**config.mk**
```make
export PLATFORM = ihp-sg13g2
export DESIGN_NAME = ram_arbiter_flat
export DESIGN_NICKNAME = d
export VERILOG_FILES = /design/src/rtl/ram_arb_pkg.sv /design/src/rtl/ram_arbiter_if.sv /design/src/rtl/ram_arb_rr.sv /design/src/rtl/ram_arbiter.sv /design/src/flat_wrapper.sv
export SDC_FILE = /design/constraint.sdc
export NUM_CORES = 1
export LEC_CHECK = 0
export ABC_AREA = 1
export BUFFER_PORTS_ARGS = -buffer_cell sg13g2_buf_2
export CELL_PAD_IN_SITES_DETAIL_PLACEMENT = 1
export CELL_PAD_IN_SITES_GLOBAL_PLACEMENT = 2
export CORE_ASPECT_RATIO = 1.25
export CORE_MARGIN = 20
export CORE_UTILIZATION = 26
export CTS_CLUSTER_DIAMETER = 50
export DETAILED_ROUTE_END_ITERATION = 8
export PLACE_DENSITY = 0.9
export SYNTH_ARGS = -nofsm -noshare
export SYNTH_HDL_FRONTEND = slang
export SYNTH_SLANG_ARGS = --single-unit
```
**constraint.sdc**
```tcl
create_clock -name CLK -period 1.3 [get_ports CLK]
set_clock_uncertainty 0.1 [all_clocks]
set_input_delay 0.195 -clock CLK [delete_from_list [all_inputs] [get_ports CLK]]
set_output_delay 0.195 -clock CLK [all_outputs]
set_load 0.01 [all_outputs]
```
**src/rtl/ram_arb_pkg.sv**
```systemverilog
// rtl/ram_arb_pkg.sv - shared types and constants for the RAM arbiter
package ram_arb_pkg;

    localparam int ADDR_W_DEF   = 10;
    localparam int DATA_W_DEF   = 32;
    localparam int LOCK_MAX_DEF = 4;

    localparam logic M0 = 1'b0;
    localparam logic M1 = 1'b1;

    typedef enum logic [1:0] {
        IDLE,
        SERVE_M0,
        SERVE_M1
    } state_t;

endpackage

```
**src/rtl/ram_arbiter_if.sv**
```systemverilog
// rtl/ram_arbiter_if.sv - request/grant and RAM bus bundle for the RAM arbiter
interface ram_arbiter_if
    import ram_arb_pkg::*;
#(
    parameter int ADDR_W = ADDR_W_DEF,
    parameter int DATA_W = DATA_W_DEF
);

    logic              REQ_M0;
    logic              REQ_M1;
    logic              WE_M0;
    logic              WE_M1;
    logic [ADDR_W-1:0] ADDR_M0;
    logic [ADDR_W-1:0] ADDR_M1;
    logic [DATA_W-1:0] WDATA_M0;
    logic [DATA_W-1:0] WDATA_M1;
    logic              LOCK_M1;
    logic              GNT_M0;
    logic              GNT_M1;
    logic [DATA_W-1:0] RDATA;
    logic [ADDR_W-1:0] RAM_ADDR;
    logic [DATA_W-1:0] RAM_WRITE_DATA;
    logic              RAM_WRITE_ENABLE;
    logic [DATA_W-1:0] RAM_READ_DATA;

    // The arbiter side
    modport slave (
        input  REQ_M0, REQ_M1, WE_M0, WE_M1, ADDR_M0, ADDR_M1,
        input  WDATA_M0, WDATA_M1, LOCK_M1, RAM_READ_DATA,
        output GNT_M0, GNT_M1, RDATA, RAM_ADDR, RAM_WRITE_DATA, RAM_WRITE_ENABLE
    );

    // The requesters plus RAM side
    modport master (
        output REQ_M0, REQ_M1, WE_M0, WE_M1, ADDR_M0, ADDR_M1,
        output WDATA_M0, WDATA_M1, LOCK_M1, RAM_READ_DATA,
        input  GNT_M0, GNT_M1, RDATA, RAM_ADDR, RAM_WRITE_DATA, RAM_WRITE_ENABLE
    );

endinterface

```
**src/rtl/ram_arb_rr.sv**
```systemverilog
// rtl/ram_arb_rr.sv - two-way round-robin picker with an M1 lock override
module ram_arb_rr
    import ram_arb_pkg::*;
(
    input  logic req0,
    input  logic req1,
    input  logic last,
    input  logic lock_hold,
    output logic valid,
    output logic pick
);

    always_comb begin
        valid = req0 | req1;
        pick  = M0;
        if (req0 && req1) begin
            // A held lock beats fairness; otherwise whoever was not served last wins
            pick = lock_hold ? M1 : ~last;
        end else if (req1) begin
            pick = M1;
        end
    end

endmodule

```
**src/rtl/ram_arbiter.sv**
```systemverilog
// rtl/ram_arbiter.sv - single-port RAM arbiter for a CPU (M0) and a DMA/loader (M1)
module ram_arbiter
    import ram_arb_pkg::*;
#(
    parameter int ADDR_W   = ADDR_W_DEF,
    parameter int DATA_W   = DATA_W_DEF,
    parameter int LOCK_MAX = LOCK_MAX_DEF
) (
    input  logic           CLK,
    input  logic           RESET,
    ram_arbiter_if.slave   bus
);

    localparam int CNT_W = $clog2(LOCK_MAX + 1);

    state_t            state_q;
    state_t            state_d;
    logic              last_q;
    logic [CNT_W-1:0]  lock_cnt_q;
    logic              lock_q;
    logic              we_q;
    logic [ADDR_W-1:0] addr_q;
    logic [DATA_W-1:0] wdata_q;
    logic              lock_hold;
    logic              pick_valid;
    logic              pick;

    assign lock_hold = (state_q == SERVE_M1) && lock_q && bus.REQ_M1
                       && (lock_cnt_q < CNT_W'(LOCK_MAX));

    ram_arb_rr u_rr (
        .req0      (bus.REQ_M0),
        .req1      (bus.REQ_M1),
        .last      (last_q),
        .lock_hold (lock_hold),
        .valid     (pick_valid),
        .pick      (pick)
    );

    always_comb begin
        state_d = IDLE;
        if (pick_valid) begin
            state_d = (pick == M1) ? SERVE_M1 : SERVE_M0;
        end
    end

    always_ff @(posedge CLK) begin
        if (RESET) begin
            state_q    <= IDLE;
            last_q     <= M1;
            lock_cnt_q <= '0;
            lock_q     <= 1'b0;
            we_q       <= 1'b0;
            addr_q     <= '0;
            wdata_q    <= '0;
        end else begin
            state_q <= state_d;
            case (state_d)
                SERVE_M0: begin
                    last_q     <= M0;
                    lock_cnt_q <= '0;
                    lock_q     <= 1'b0;
                    we_q       <= bus.WE_M0;
                    addr_q     <= bus.ADDR_M0;
                    wdata_q    <= bus.WDATA_M0;
                end
                SERVE_M1: begin
                    last_q  <= M1;
                    lock_q  <= bus.LOCK_M1;
                    we_q    <= bus.WE_M1;
                    addr_q  <= bus.ADDR_M1;
                    wdata_q <= bus.WDATA_M1;
                    if (lock_hold) begin
                        lock_cnt_q <= lock_cnt_q + 1'b1;
                    end
                end
                default: begin
                    lock_cnt_q <= '0;
                    lock_q     <= 1'b0;
                end
            endcase
        end
    end

    // Write enable is gated by RESET combinationally so an in-flight write aborts
    always_comb begin
        bus.GNT_M0           = 1'b0;
        bus.GNT_M1           = 1'b0;
        bus.RDATA            = '0;
        bus.RAM_ADDR         = '0;
        bus.RAM_WRITE_DATA   = '0;
        bus.RAM_WRITE_ENABLE = 1'b0;
        if (state_q != IDLE) begin
            bus.GNT_M0           = (state_q == SERVE_M0);
            bus.GNT_M1           = (state_q == SERVE_M1);
            bus.RAM_ADDR         = addr_q;
            bus.RAM_WRITE_DATA   = wdata_q;
            bus.RAM_WRITE_ENABLE = we_q & ~RESET;
            if (!we_q) begin
                bus.RDATA = bus.RAM_READ_DATA;
            end
        end
    end

endmodule

```
**src/flat_wrapper.sv**
```systemverilog
// flat-port wrapper written by rule: the top's interface ports become plain ports
module ram_arbiter_flat import ram_arb_pkg::*;
#(
    parameter int ADDR_W   = ADDR_W_DEF,
    parameter int DATA_W   = DATA_W_DEF,
    parameter int LOCK_MAX = LOCK_MAX_DEF
)
  (CLK, RESET, bus_REQ_M0, bus_REQ_M1, bus_WE_M0, bus_WE_M1, bus_ADDR_M0, bus_ADDR_M1, bus_WDATA_M0, bus_WDATA_M1, bus_LOCK_M1, bus_RAM_READ_DATA, bus_GNT_M0, bus_GNT_M1, bus_RDATA, bus_RAM_ADDR, bus_RAM_WRITE_DATA, bus_RAM_WRITE_ENABLE);
  ram_arbiter_if #(.ADDR_W(ADDR_W), .DATA_W(DATA_W)) bus_i ();
  input  logic CLK;
  input  logic RESET;
  input wire logic [$bits(bus_i.REQ_M0)-1:0] bus_REQ_M0;
  input wire logic [$bits(bus_i.REQ_M1)-1:0] bus_REQ_M1;
  input wire logic [$bits(bus_i.WE_M0)-1:0] bus_WE_M0;
  input wire logic [$bits(bus_i.WE_M1)-1:0] bus_WE_M1;
  input wire logic [$bits(bus_i.ADDR_M0)-1:0] bus_ADDR_M0;
  input wire logic [$bits(bus_i.ADDR_M1)-1:0] bus_ADDR_M1;
  input wire logic [$bits(bus_i.WDATA_M0)-1:0] bus_WDATA_M0;
  input wire logic [$bits(bus_i.WDATA_M1)-1:0] bus_WDATA_M1;
  input wire logic [$bits(bus_i.LOCK_M1)-1:0] bus_LOCK_M1;
  input wire logic [$bits(bus_i.RAM_READ_DATA)-1:0] bus_RAM_READ_DATA;
  output wire logic [$bits(bus_i.GNT_M0)-1:0] bus_GNT_M0;
  output wire logic [$bits(bus_i.GNT_M1)-1:0] bus_GNT_M1;
  output wire logic [$bits(bus_i.RDATA)-1:0] bus_RDATA;
  output wire logic [$bits(bus_i.RAM_ADDR)-1:0] bus_RAM_ADDR;
  output wire logic [$bits(bus_i.RAM_WRITE_DATA)-1:0] bus_RAM_WRITE_DATA;
  output wire logic [$bits(bus_i.RAM_WRITE_ENABLE)-1:0] bus_RAM_WRITE_ENABLE;
  assign bus_i.REQ_M0 = bus_REQ_M0;
  assign bus_i.REQ_M1 = bus_REQ_M1;
  assign bus_i.WE_M0 = bus_WE_M0;
  assign bus_i.WE_M1 = bus_WE_M1;
  assign bus_i.ADDR_M0 = bus_ADDR_M0;
  assign bus_i.ADDR_M1 = bus_ADDR_M1;
  assign bus_i.WDATA_M0 = bus_WDATA_M0;
  assign bus_i.WDATA_M1 = bus_WDATA_M1;
  assign bus_i.LOCK_M1 = bus_LOCK_M1;
  assign bus_i.RAM_READ_DATA = bus_RAM_READ_DATA;
  assign bus_GNT_M0 = bus_i.GNT_M0;
  assign bus_GNT_M1 = bus_i.GNT_M1;
  assign bus_RDATA = bus_i.RDATA;
  assign bus_RAM_ADDR = bus_i.RAM_ADDR;
  assign bus_RAM_WRITE_DATA = bus_i.RAM_WRITE_DATA;
  assign bus_RAM_WRITE_ENABLE = bus_i.RAM_WRITE_ENABLE;
  ram_arbiter #(.ADDR_W(ADDR_W), .DATA_W(DATA_W), .LOCK_MAX(LOCK_MAX)) u_core (.CLK(CLK), .RESET(RESET), .bus(bus_i));
endmodule
```
==> flow_summary.json, run 1 <==
{
  "status": "complete, no violations",
  "max_slew_margin_pct": 90.0,
  "arrival_ns": 0.93,
  "start_util_pct": 26.9,
  "hold_end": "u_core.lock_q",
  "grt_pass1_vias": 3293,
  "cp_cell_sequence": "nor2_1 -> buf_8 -> buf_1 -> nor2b_1 -> buf_2",
  "vias_per_cell": 4.84,
  "die_w_um": 168,
  "hold_class": "input port to flip-flop",
  "power_density_nw_per_um2": 488,
  "grt_usage_pct": 6.81,
  "startpoint_type": "flip-flop",
  "required_ns": 1.00,
  "worstReg2RegStart": "u_core.state_q[1]",
  "route.detailed.drc": 0,
  "cts_max_path_buffers": 2,
  "drive_gt1_share_pct": 48.4,
  "critPathMaxStageDelay_ns": 0.21,
  "crit_type": "flip-flop to primary output",
  "multi_input_area_um2": 2510,
  "synth_seq_cells": 50,
  "row_count": 41,
  "ys_seq_area_share_pct": 46.0,
  "crit_buf_inv": 3,
  "pwr-share-comb_pct": 18.7,
  "p_seq_share_pct": 57.8,
  "synth_common_cells": "nor2b_1, dfrbpq_1, nand2_1",
  "maxCapViolCount": 0,
  "h-tree-depth": 3,
  "syn2layout_area_growth_pct": 49.1,
  "synth_area_um2": 5330,
  "antenna_cells": 0,
  "hold_buffers": 0,
  "hp-start": "bus_LOCK_M1",
  "hold_path_depth": 2,
  "ys_warn_count": 1,
  "fin_nets": 743,
  "synth_top_area_share_pct": 46.0,
  "p_switching_uw": 784,
  "syn_avg_cell_area_um2": 15.8,
  "n_fill_cell": 1504,
  "clkTransAtPathRegs_ns": 0.03,
  "finalCriticalPeriod_ns": 1.22,
  "switching_share_pct": 20.2,
  "max_freq_mhz": 818,
  "synth.distinct_cells": 22,
  "grt_antenna_before_repair": 0,
  "grt_max_degree": 9,
  "yosysMostFrequentCell": "nor2b_1",
  "cts.sinks": 50,
  "cts_root_buf": "buf_8",
  "synth_top_area_cell": "dfrbpq_1",
  "hold_viol_final": 0,
  "dp_hpwl_mm": 15.2,
  "clockPowerShare_pct": 23.5,
  "drv_slew": 0,
  "place_congestion": 0.640,
  "setup_viol": 0,
  "numCtsBuffers": 9,
  "path_max_fanout": 6,
  "drv_fanout": 0,
  "drtIter0Drc": 106,
  "netlist_instances": 338,
  "end_kind": "primary output",
  "io_pins": 200,
  "port_buffers": 199,
  "peakVddDrop_mv": 6.30,
  "r2r-end": "u_core.wdata_q[21]",
  "routed_wl_mm": 17.6,
  "cts_tree": "done",
  "r2r_cells": 9,
  "slowest_stage": "dfrbpq_2",
  "critPathTopFamily": "buffers and inverters",
  "dieArea_um2": 33600,
  "grt_pass1_wl_mm": 24.9,
  "setup_tns_ns": 0,
  "worstMarginPinSlew_ns": 0.251,
  "ys_top_cells_by_area": "dfrbpq_1, nor2b_1, a21oi_2",
  "core_area_um2": 19800,
  "wl_per_cell_um": 28.2,
  "synth_ff_type": "dfrbpq_1",
  "regArea_um2": 2450,
  "first_pass_iters": 4,
  "reg2reg_setup_slack_ns": 0.10,
  "p_leak_uw": 0.723,
  "internal_power_uw": 3090,
  "grt_overflow_total": 0,
  "drtAntennaViolNets": 0,
  "clock_latency_ns": 0.17,
  "utilization_pct": 40.1,
  "die_y_um": 200,
  "via_count": 3020,
  "timing.final.crit_share_pct": 94.0,
  "nWellTaps": 0
}
## power groups by stage
stage	sequential, µW	clock, µW	combinational (µW)
floorplan	2250	0	379
global placement	2260	0	697
detailed placement	2260	0	716
CTS	2240	945	720
global route	2250	997	793
finish	2240	911	726
## cells in the final DEF, fill, tap and decap left out, types with 2 or more instances in the layout
master,synthesis,routed
nand2_2,33,33
o21ai_1,6,6
nor3_2,3,3
tiehi,1,50
buf_4,4,2
buf_1,15,28
nor2b_1,80,79
inv_1,9,15
buf_8,5,16
a21oi_2,30,30
nand2_1,41,41
nor2_1,7,7
buf_2,2,211
a21oi_1,7,7
nor2b_2,2,3
dfrbpq_1,50,49
a22oi_1,34,34
nand4_1,4,4
inv_2,2,2
## through the flow
stage	power, µW	hold WS [ns]	cell area [µm²]	instances	setup slack [ns]
finish	3880	0.0791	7940	624	0.0778
global route	4040	0.0687	7940	624	-0.0110
CTS	3910	0.0695	7900	620	0.00233
detailed placement	2980	0.184	7650	605	0.0595
global placement	2950	0.184	7650	605	0.112
floorplan	2630	0.168	5680	387	0.242
## registers in the layout (all words and copies together), names as in the netlist
register / flops
u_core.lock_cnt_q: 3
u_core.state_q: 2
u_core.we_q: 1
u_core.lock_q: 1
u_core.addr_q: 10
u_core.wdata_q: 32
u_core.last_q: 1
## worst max path at each step
stage | start | endpoint | slack, ns | depth (start not counted)
after floorplan | u_core.state_q[1] | u_core.wdata_q[18] | 0.24 | 7
after global placement | bus_REQ_M1 | u_core.addr_q[9] | 0.11 | 9
after detailed placement | bus_REQ_M1 | u_core.wdata_q[9] | 0.06 | 9
after CTS | u_core.state_q[0] | bus_RDATA[13] | 0.002 | 5
after global routing | u_core.state_q[1] | u_core.wdata_q[21] | -0.01 | 9
final | u_core.state_q[0] | bus_RAM_ADDR[6] | 0.08 | 5
## kinds of logic after synthesis
logic type	after synthesis	share of synthesized area, %
compound gates	77	17.3
buf+inv	37	6.88
flops	50	46.0
other cells	1	0.136
simple gates	173	29.7
## area by class of cell
cell class                      count  area share (%)
Clock buffer                        9            2.67
Timing Repair Buffer              248            29.1
Clock inverter                      6           0.411
Inverter                           11           0.800
Tie cell                           50            4.57
Sequential cell                    50            30.9
Multi-Input combinational cell    250            31.6
## per-layer routing
metal | routed length [µm] | vias up | track usage [%] | share of wire (%)
Metal1 | - | 1675 | - | -
Metal2 | 9420 | 1317 | 16.9 | 54
Metal3 | 8010 | 28 | 11.0 | 46
Metal4 | 143 | 0 | 0 | 0.81
Metal5 | 0 | - | 0 | 0
## worst reg2reg max path, stage delays in order, from the launching register on
cell and delay [ns]:
dfrbpq_1 0.21, nor2b_2 0.14, nand2_2 0.07, nand2_2 0.06, buf_2 0.14, buf_1 0.11, nand2_1 0.05, o21ai_1 0.06
nand2_1 0.10, nand2_1 0.05
## what timing repair did
| action | 4_1_cts | 5_1_grt |
|---|---|---|
| gates resized for setup | 3 | 6 |
| setup buffers | 0 | 4 |
| setup endpoints to repair | 25 | 45 |
| pin swaps | 0 | 1 |
No activity file was read; power rests on OpenSTA's default activity.
==> run 2, diff against run 1 <==
CORE_ASPECT_RATIO = default   (was 1.25)
PLACE_DENSITY = 0.88   (was 0.9)
==> flow_summary.json, run 2 (synthesized netlist as in run 1, its figures left out) <==
{
  "status": "complete, no violations",
  "finalCriticalPeriod_ns": 1.23,
  "via_count": 3029,
  "numCtsBuffers": 9,
  "drive_gt1_share_pct": 48.7,
  "hold_buffers": 0,
  "hp-start": "bus_LOCK_M1",
  "port_buffers": 199,
  "arrival_ns": 0.93,
  "core_area_um2": 19900,
  "wl_per_cell_um": 27.6,
  "start_util_pct": 26.7,
  "fin_nets": 747,
  "total_power_uw": 3890,
  "rsz0062_at_grt": "true",
  "largest_registers": "u_core.wdata_q x32, u_core.addr_q x10, u_core.lock_cnt_q x3",
  "io_pins": 200,
  "drtIter0Drc": 72,
  "pwr-share-comb_pct": 18.6,
  "cts.sinks": 50,
  "max_slew_margin_pct": 90.7,
  "hold_class": "input port to flip-flop",
  "crit_type": "flip-flop to primary output",
  "final_common_cell": "buf_2",
  "dieArea_um2": 33500,
  "p_leak_uw": 0.731,
  "peakVddDrop_mv": 4.28,
  "dp_hpwl_mm": 15.0,
  "antenna_cells": 0,
  "reg2reg_setup_slack_ns": 0.12,
  "path_max_fanout": 7,
  "setup_viol": 0,
  "nWellTaps": 0,
  "highest_layer": "Metal4",
  "end_kind": "primary output",
  "max_freq_mhz": 814,
  "internal_power_uw": 3100,
  "wl_metal4_um": 14,
  "die_y_um": 183,
  "h-tree-depth": 3,
  "metal2_length_mm": 8.89,
  "timing.final.crit_share_pct": 94.5,
  "final_cell_mix": "buf_2, nor2b_1, tiehi, dfrbpq_1, nand2_1",
  "grt_pass1_wl_mm": 25.0,
  "n_fill_cell": 1516,
  "drv_fanout": 0,
  "vias_per_cell": 4.82,
  "clkTransAtPathRegs_ns": 0.03,
  "syn2layout_area_growth_pct": 49.4,
  "grt_antenna_before_repair": 0,
  "hold_viol_final": 0,
  "clockPowerShare_pct": 23.8,
  "startpoint_type": "flip-flop",
  "worstReg2RegStart": "u_core.state_q[1]",
  "switching_share_pct": 20.4,
  "cts_root_buf": "buf_8",
  "grt_pass1_vias": 3352,
  "maxCapViolCount": 0,
  "p_seq_share_pct": 57.7,
  "startpoint": "u_core.state_q[1]",
  "drtAntennaViolNets": 0,
  "top_register": "u_core.wdata_q",
  "die_w_um": 183,
  "largest_reg_flops": 32,
  "routed_wl_mm": 17.3,
  "row_count": 37,
  "cts_max_path_buffers": 2,
  "grt_overflow_total": 0,
  "worstMarginPinSlew_ns": 0.234,
  "drv_slew": 0,
  "clock_latency_ns": 0.17,
  "setup_tns_ns": 0,
  "wl_metal3_mm": 8.43,
  "power_density_nw_per_um2": 489,
  "grt_max_degree": 9,
  "route.detailed.drc": 0,
  "grt_usage_pct": 6.76,
  "place_congestion": 0.607,
  "p_switching_uw": 793,
  "first_pass_iters": 4,
  "cts_tree": "done",
  "required_ns": 1.00
}
[run 2: changes by cell type in the layout (fill, tap and decap cells not counted)]
cell     before  now
buf_2       211  215
buf_4         2    4
buf_8        16   14
nor2_1        7    6
nor2_2        1    2
nor2b_1      79   80
nor2b_2       3    2
[run 2: power by group through the flow]
stage	Sequential [µW]	Combinational [µW]	Clock (µW)
final	2240	722	924
after global routing	2250	791	1020
after CTS	2240	721	966
after detailed placement	2260	710	0
after global placement	2260	692	0
after floorplan	2250	379	0
[run 2: stage by stage]
stage               setup WS, ns  cell area [µm²]  hold WS, ns  util [%]  cells
floorplan                  0.242             5680        0.168         -    387
global placement          0.0961             7650        0.183      38.4    610
detailed placement        0.0496             7650        0.182      38.4    610
CTS                       0.0199             7930       0.0597      39.8    628
global route            -0.00181             7960       0.0528      39.9    628
finish                    0.0714             7960       0.0716      39.9    628
[run 2: final cells by class]
class                      count  area (µm²)  share of cell area, %
clock buffer                   9         212                   2.67
clock inverter                 6        32.7                  0.410
inverter                      11        63.5                  0.798
multi-input combinational    250        2510                   31.5
sequential                    50        2450                   30.8
tie                           50         363                   4.56
timing repair buffer         252        2330                   29.3
[run 2: worst paths after layout]
check / endpoint / cells past startpoint
worst min-delay path: u_core.lock_q / 2
worst min register to register: u_core.lock_cnt_q[2] / 2
worst max-delay path: bus_RDATA[25] / 5
worst max register to register: u_core.wdata_q[10] / 7
[run 2: what timing repair did]
action | 4_1_cts | 5_1_grt
setup buffers | 3 | 0
setup endpoints to repair | 17 | 45
resized for setup | 5 | 7
pin swaps | 0 | 1
[run 2: layer usage]
metal	track usage (%)	vias to the layer above
Metal5	0	-
Metal4	0	0
Metal3	11.5	6
Metal2	16.1	1337
Metal1	-	1686
[run 2: worst max-delay path, stage by stage, from the launching register on]
cell      delay [ns]
dfrbpq_1        0.20
o21ai_1         0.17
buf_2           0.14
buf_2           0.11
nor2b_1         0.05
buf_2           0.09
==> run 3, diff against run 2 <==
CORE_UTILIZATION = 25   (was 26)
MAX_ROUTING_LAYER = Metal4   (was default)
PLACE_DENSITY = 0.89   (was 0.88)
SKIP_CTS_REPAIR_TIMING = 1   (was default)
SYNTH_HIERARCHICAL = 1   (was default)
==> flow_summary.json, run 3 <==
{
  "drv_slew": 0,
  "hold_path_depth": 2,
  "maxCapViolCount": 0,
  "path_max_fanout": 8,
  "die_y_um": 183,
  "power_density_nw_per_um2": 471,
  "synth_common_cells": "nand2_1, nor2b_1, nor2_1",
  "syn_avg_cell_area_um2": 13.9,
  "synth_seq_cells": 50,
  "grt_pass1_wl_mm": 25.4,
  "peakVddDrop_mv": 13.8,
  "final_common_cell": "buf_2",
  "total_power_uw": 3930,
  "end_kind": "flip-flop",
  "start_util_pct": 25.7,
  "worstReg2RegStart": "u_core/lock_q",
  "hold_end": "u_core/lock_q",
  "drv_fanout": 0,
  "numCtsBuffers": 9,
  "clock_latency_ns": 0.17,
  "drtAntennaViolNets": 0,
  "syn2layout_area_growth_pct": 62.5,
  "synth.distinct_cells": 22,
  "drtIter0Drc": 105,
  "grt_max_degree": 9,
  "setup_tns_ns": 0,
  "crit_buf_inv": 4,
  "critPathTopFamily": "simple AND/OR/NAND/NOR gates",
  "path_depth": 13,
  "r2r-end": "u_core/wdata_q[11]",
  "grt_overflow_total": 0,
  "startpoint": "u_core/lock_q",
  "critPathMaxStageDelay_ns": 0.19,
  "largest_registers": "u_core/wdata_q x32, u_core/addr_q x10, u_core/lock_cnt_q x3",
  "fin_cells": 669,
  "final_cell_mix": "buf_2, nor2b_1, nor2_1, tiehi",
  "max_freq_mhz": 779,
  "grt_usage_pct": 9.43,
  "largest_reg_flops": 32,
  "netlist_instances": 371,
  "reg2reg_setup_slack_ns": 0.02,
  "cpMostUsedCell": "nand2_2",
  "hold_class": "input port to flip-flop",
  "vias_per_cell": 4.69,
  "postLayoutCellArea_um2": 8350,
  "h-tree-depth": 3,
  "utilization_pct": 41.7,
  "place_inst": 648,
  "required_ns": 1.26,
  "top_register": "u_core/wdata_q",
  "placed_cell_area_um2": 7610,
  "multi_input_area_um2": 2310,
  "arrival_ns": 1.25,
  "cts_tree": "done",
  "regArea_um2": 2450,
  "hold_viol_final": 0,
  "grt_pass1_vias": 3478,
  "cts_root_buf": "buf_8",
  "finalCriticalPeriod_ns": 1.28,
  "hp-start": "bus_LOCK_M1",
  "via_count": 3139,
  "ys_seq_area_share_pct": 47.7,
  "core_area_um2": 20000,
  "clkTransAtPathRegs_ns": 0.03,
  "p_leak_uw": 0.719,
  "cp_cell_sequence": "nand2_2 -> nor2_2 -> nand2_2 -> inv_2 -> inv_2 -> nor2b_2 -> nor2b_2 -> nand2_2 -> nor2_2 -> buf_8 -> buf_16 -> a22oi_1 -> nand2_1",
  "port_buffers": 199,
  "ys_warn_count": 5,
  "synth_top_area_share_pct": 47.7,
  "ys_top_cells_by_area": "dfrbpq_1, nor2b_1, a21oi_1",
  "synth_area_um2": 5140,
  "first_pass_iters": 4,
  "yosysMostFrequentCell": "nand2_1",
  "row_count": 37,
  "crit_type": "flip-flop to flip-flop",
  "fin_nets": 788,
  "synth_ff_type": "dfrbpq_1",
  "dp_hpwl_mm": 15.1,
  "grt_antenna_before_repair": 0,
  "rsz0062_at_grt": "true",
  "antenna_cells": 0,
  "status": "complete, no violations",
  "nWellTaps": 0,
  "route.detailed.drc": 0,
  "slowest_stage": "dfrbpq_2",
  "dieArea_um2": 33600,
  "setup_viol": 0,
  "r2r_cells": 13,
  "worstMarginPinSlew_ns": 0.205,
  "die_w_um": 183,
  "drive_gt1_share_pct": 43.6,
  "place_congestion": 0.761,
  "startpoint_type": "flip-flop",
  "timing.final.crit_share_pct": 98.8,
  "io_pins": 200,
  "max_slew_margin_pct": 91.8,
  "routed_wl_mm": 17.5,
  "synth_top_area_cell": "dfrbpq_1",
  "cts_max_path_buffers": 2,
  "wl_per_cell_um": 26.2,
  "n_fill_cell": 1527,
  "cts.sinks": 50
}
==> run 3: through the flow <==
| step | hold slack [ns] | setup slack, ns |
|---|---|---|
| floorplan | 0.166 | 0.0125 |
| global placement | 0.185 | -0.0957 |
| detailed placement | 0.200 | -0.168 |
| CTS | 0.0638 | -0.144 |
| global route | 0.0559 | -0.0732 |
| finish | 0.0722 | 0.0160 |
==> run 3: layer usage <==
layer | up-vias | part of all wire, % | global-route usage (%) | wire (µm)
Metal3 | 24 | 43 | 10.5 | 7570
Metal1 | 1752 | - | - | -
Metal5 | - | 0 | - | 0
Metal2 | 1363 | 56 | 17.5 | 9850
Metal4 | 0 | 0.68 | 0 | 120
==> run 3: final cells by class <==
cell class	count	area share, %
repair buffers	256	32.8
inverters	38	2.80
multi-input cells	260	27.7
tie cells	50	4.34
flip-flops and latches	50	29.4
clock inverters	6	0.391
clock buffers	9	2.54
==> run 3: worst max-delay path by stage <==
stage	to	slack, ns
2_1_floorplan	u_core/addr_q[6]	0.01
3_3_place_gp	u_core/addr_q[0]	-0.1
3_5_place_dp	u_core/wdata_q[31]	-0.17
4_1_cts	u_core/wdata_q[31]	-0.14
5_1_grt	u_core/wdata_q[30]	-0.07
6_report	u_core/wdata_q[11]	0.02
==> run 3: cell families after synthesis <==
logic type	synth area share, %
compound gates	12.7
buf+inv	9.18
flops	47.7
other cells	0.141
simple gates	30.3
==> run 3: power by group <==
group	internal [µW]	switching, µW
clock network	524	418
logic	406	347
registers	2210	24.5
==> run 3: worst reg2reg max path, stage delays in order, from the launching register on <==
cell and delay [ns]:
dfrbpq_2 0.19, nand2_2 0.05, nor2_2 0.07, nand2_2 0.07, inv_2 0.03, inv_2 0.02, nor2b_2 0.07, nor2b_2 0.08
nand2_2 0.10, nor2_2 0.12, buf_8 0.11, buf_16 0.07, a22oi_1 0.06, nand2_1 0.04
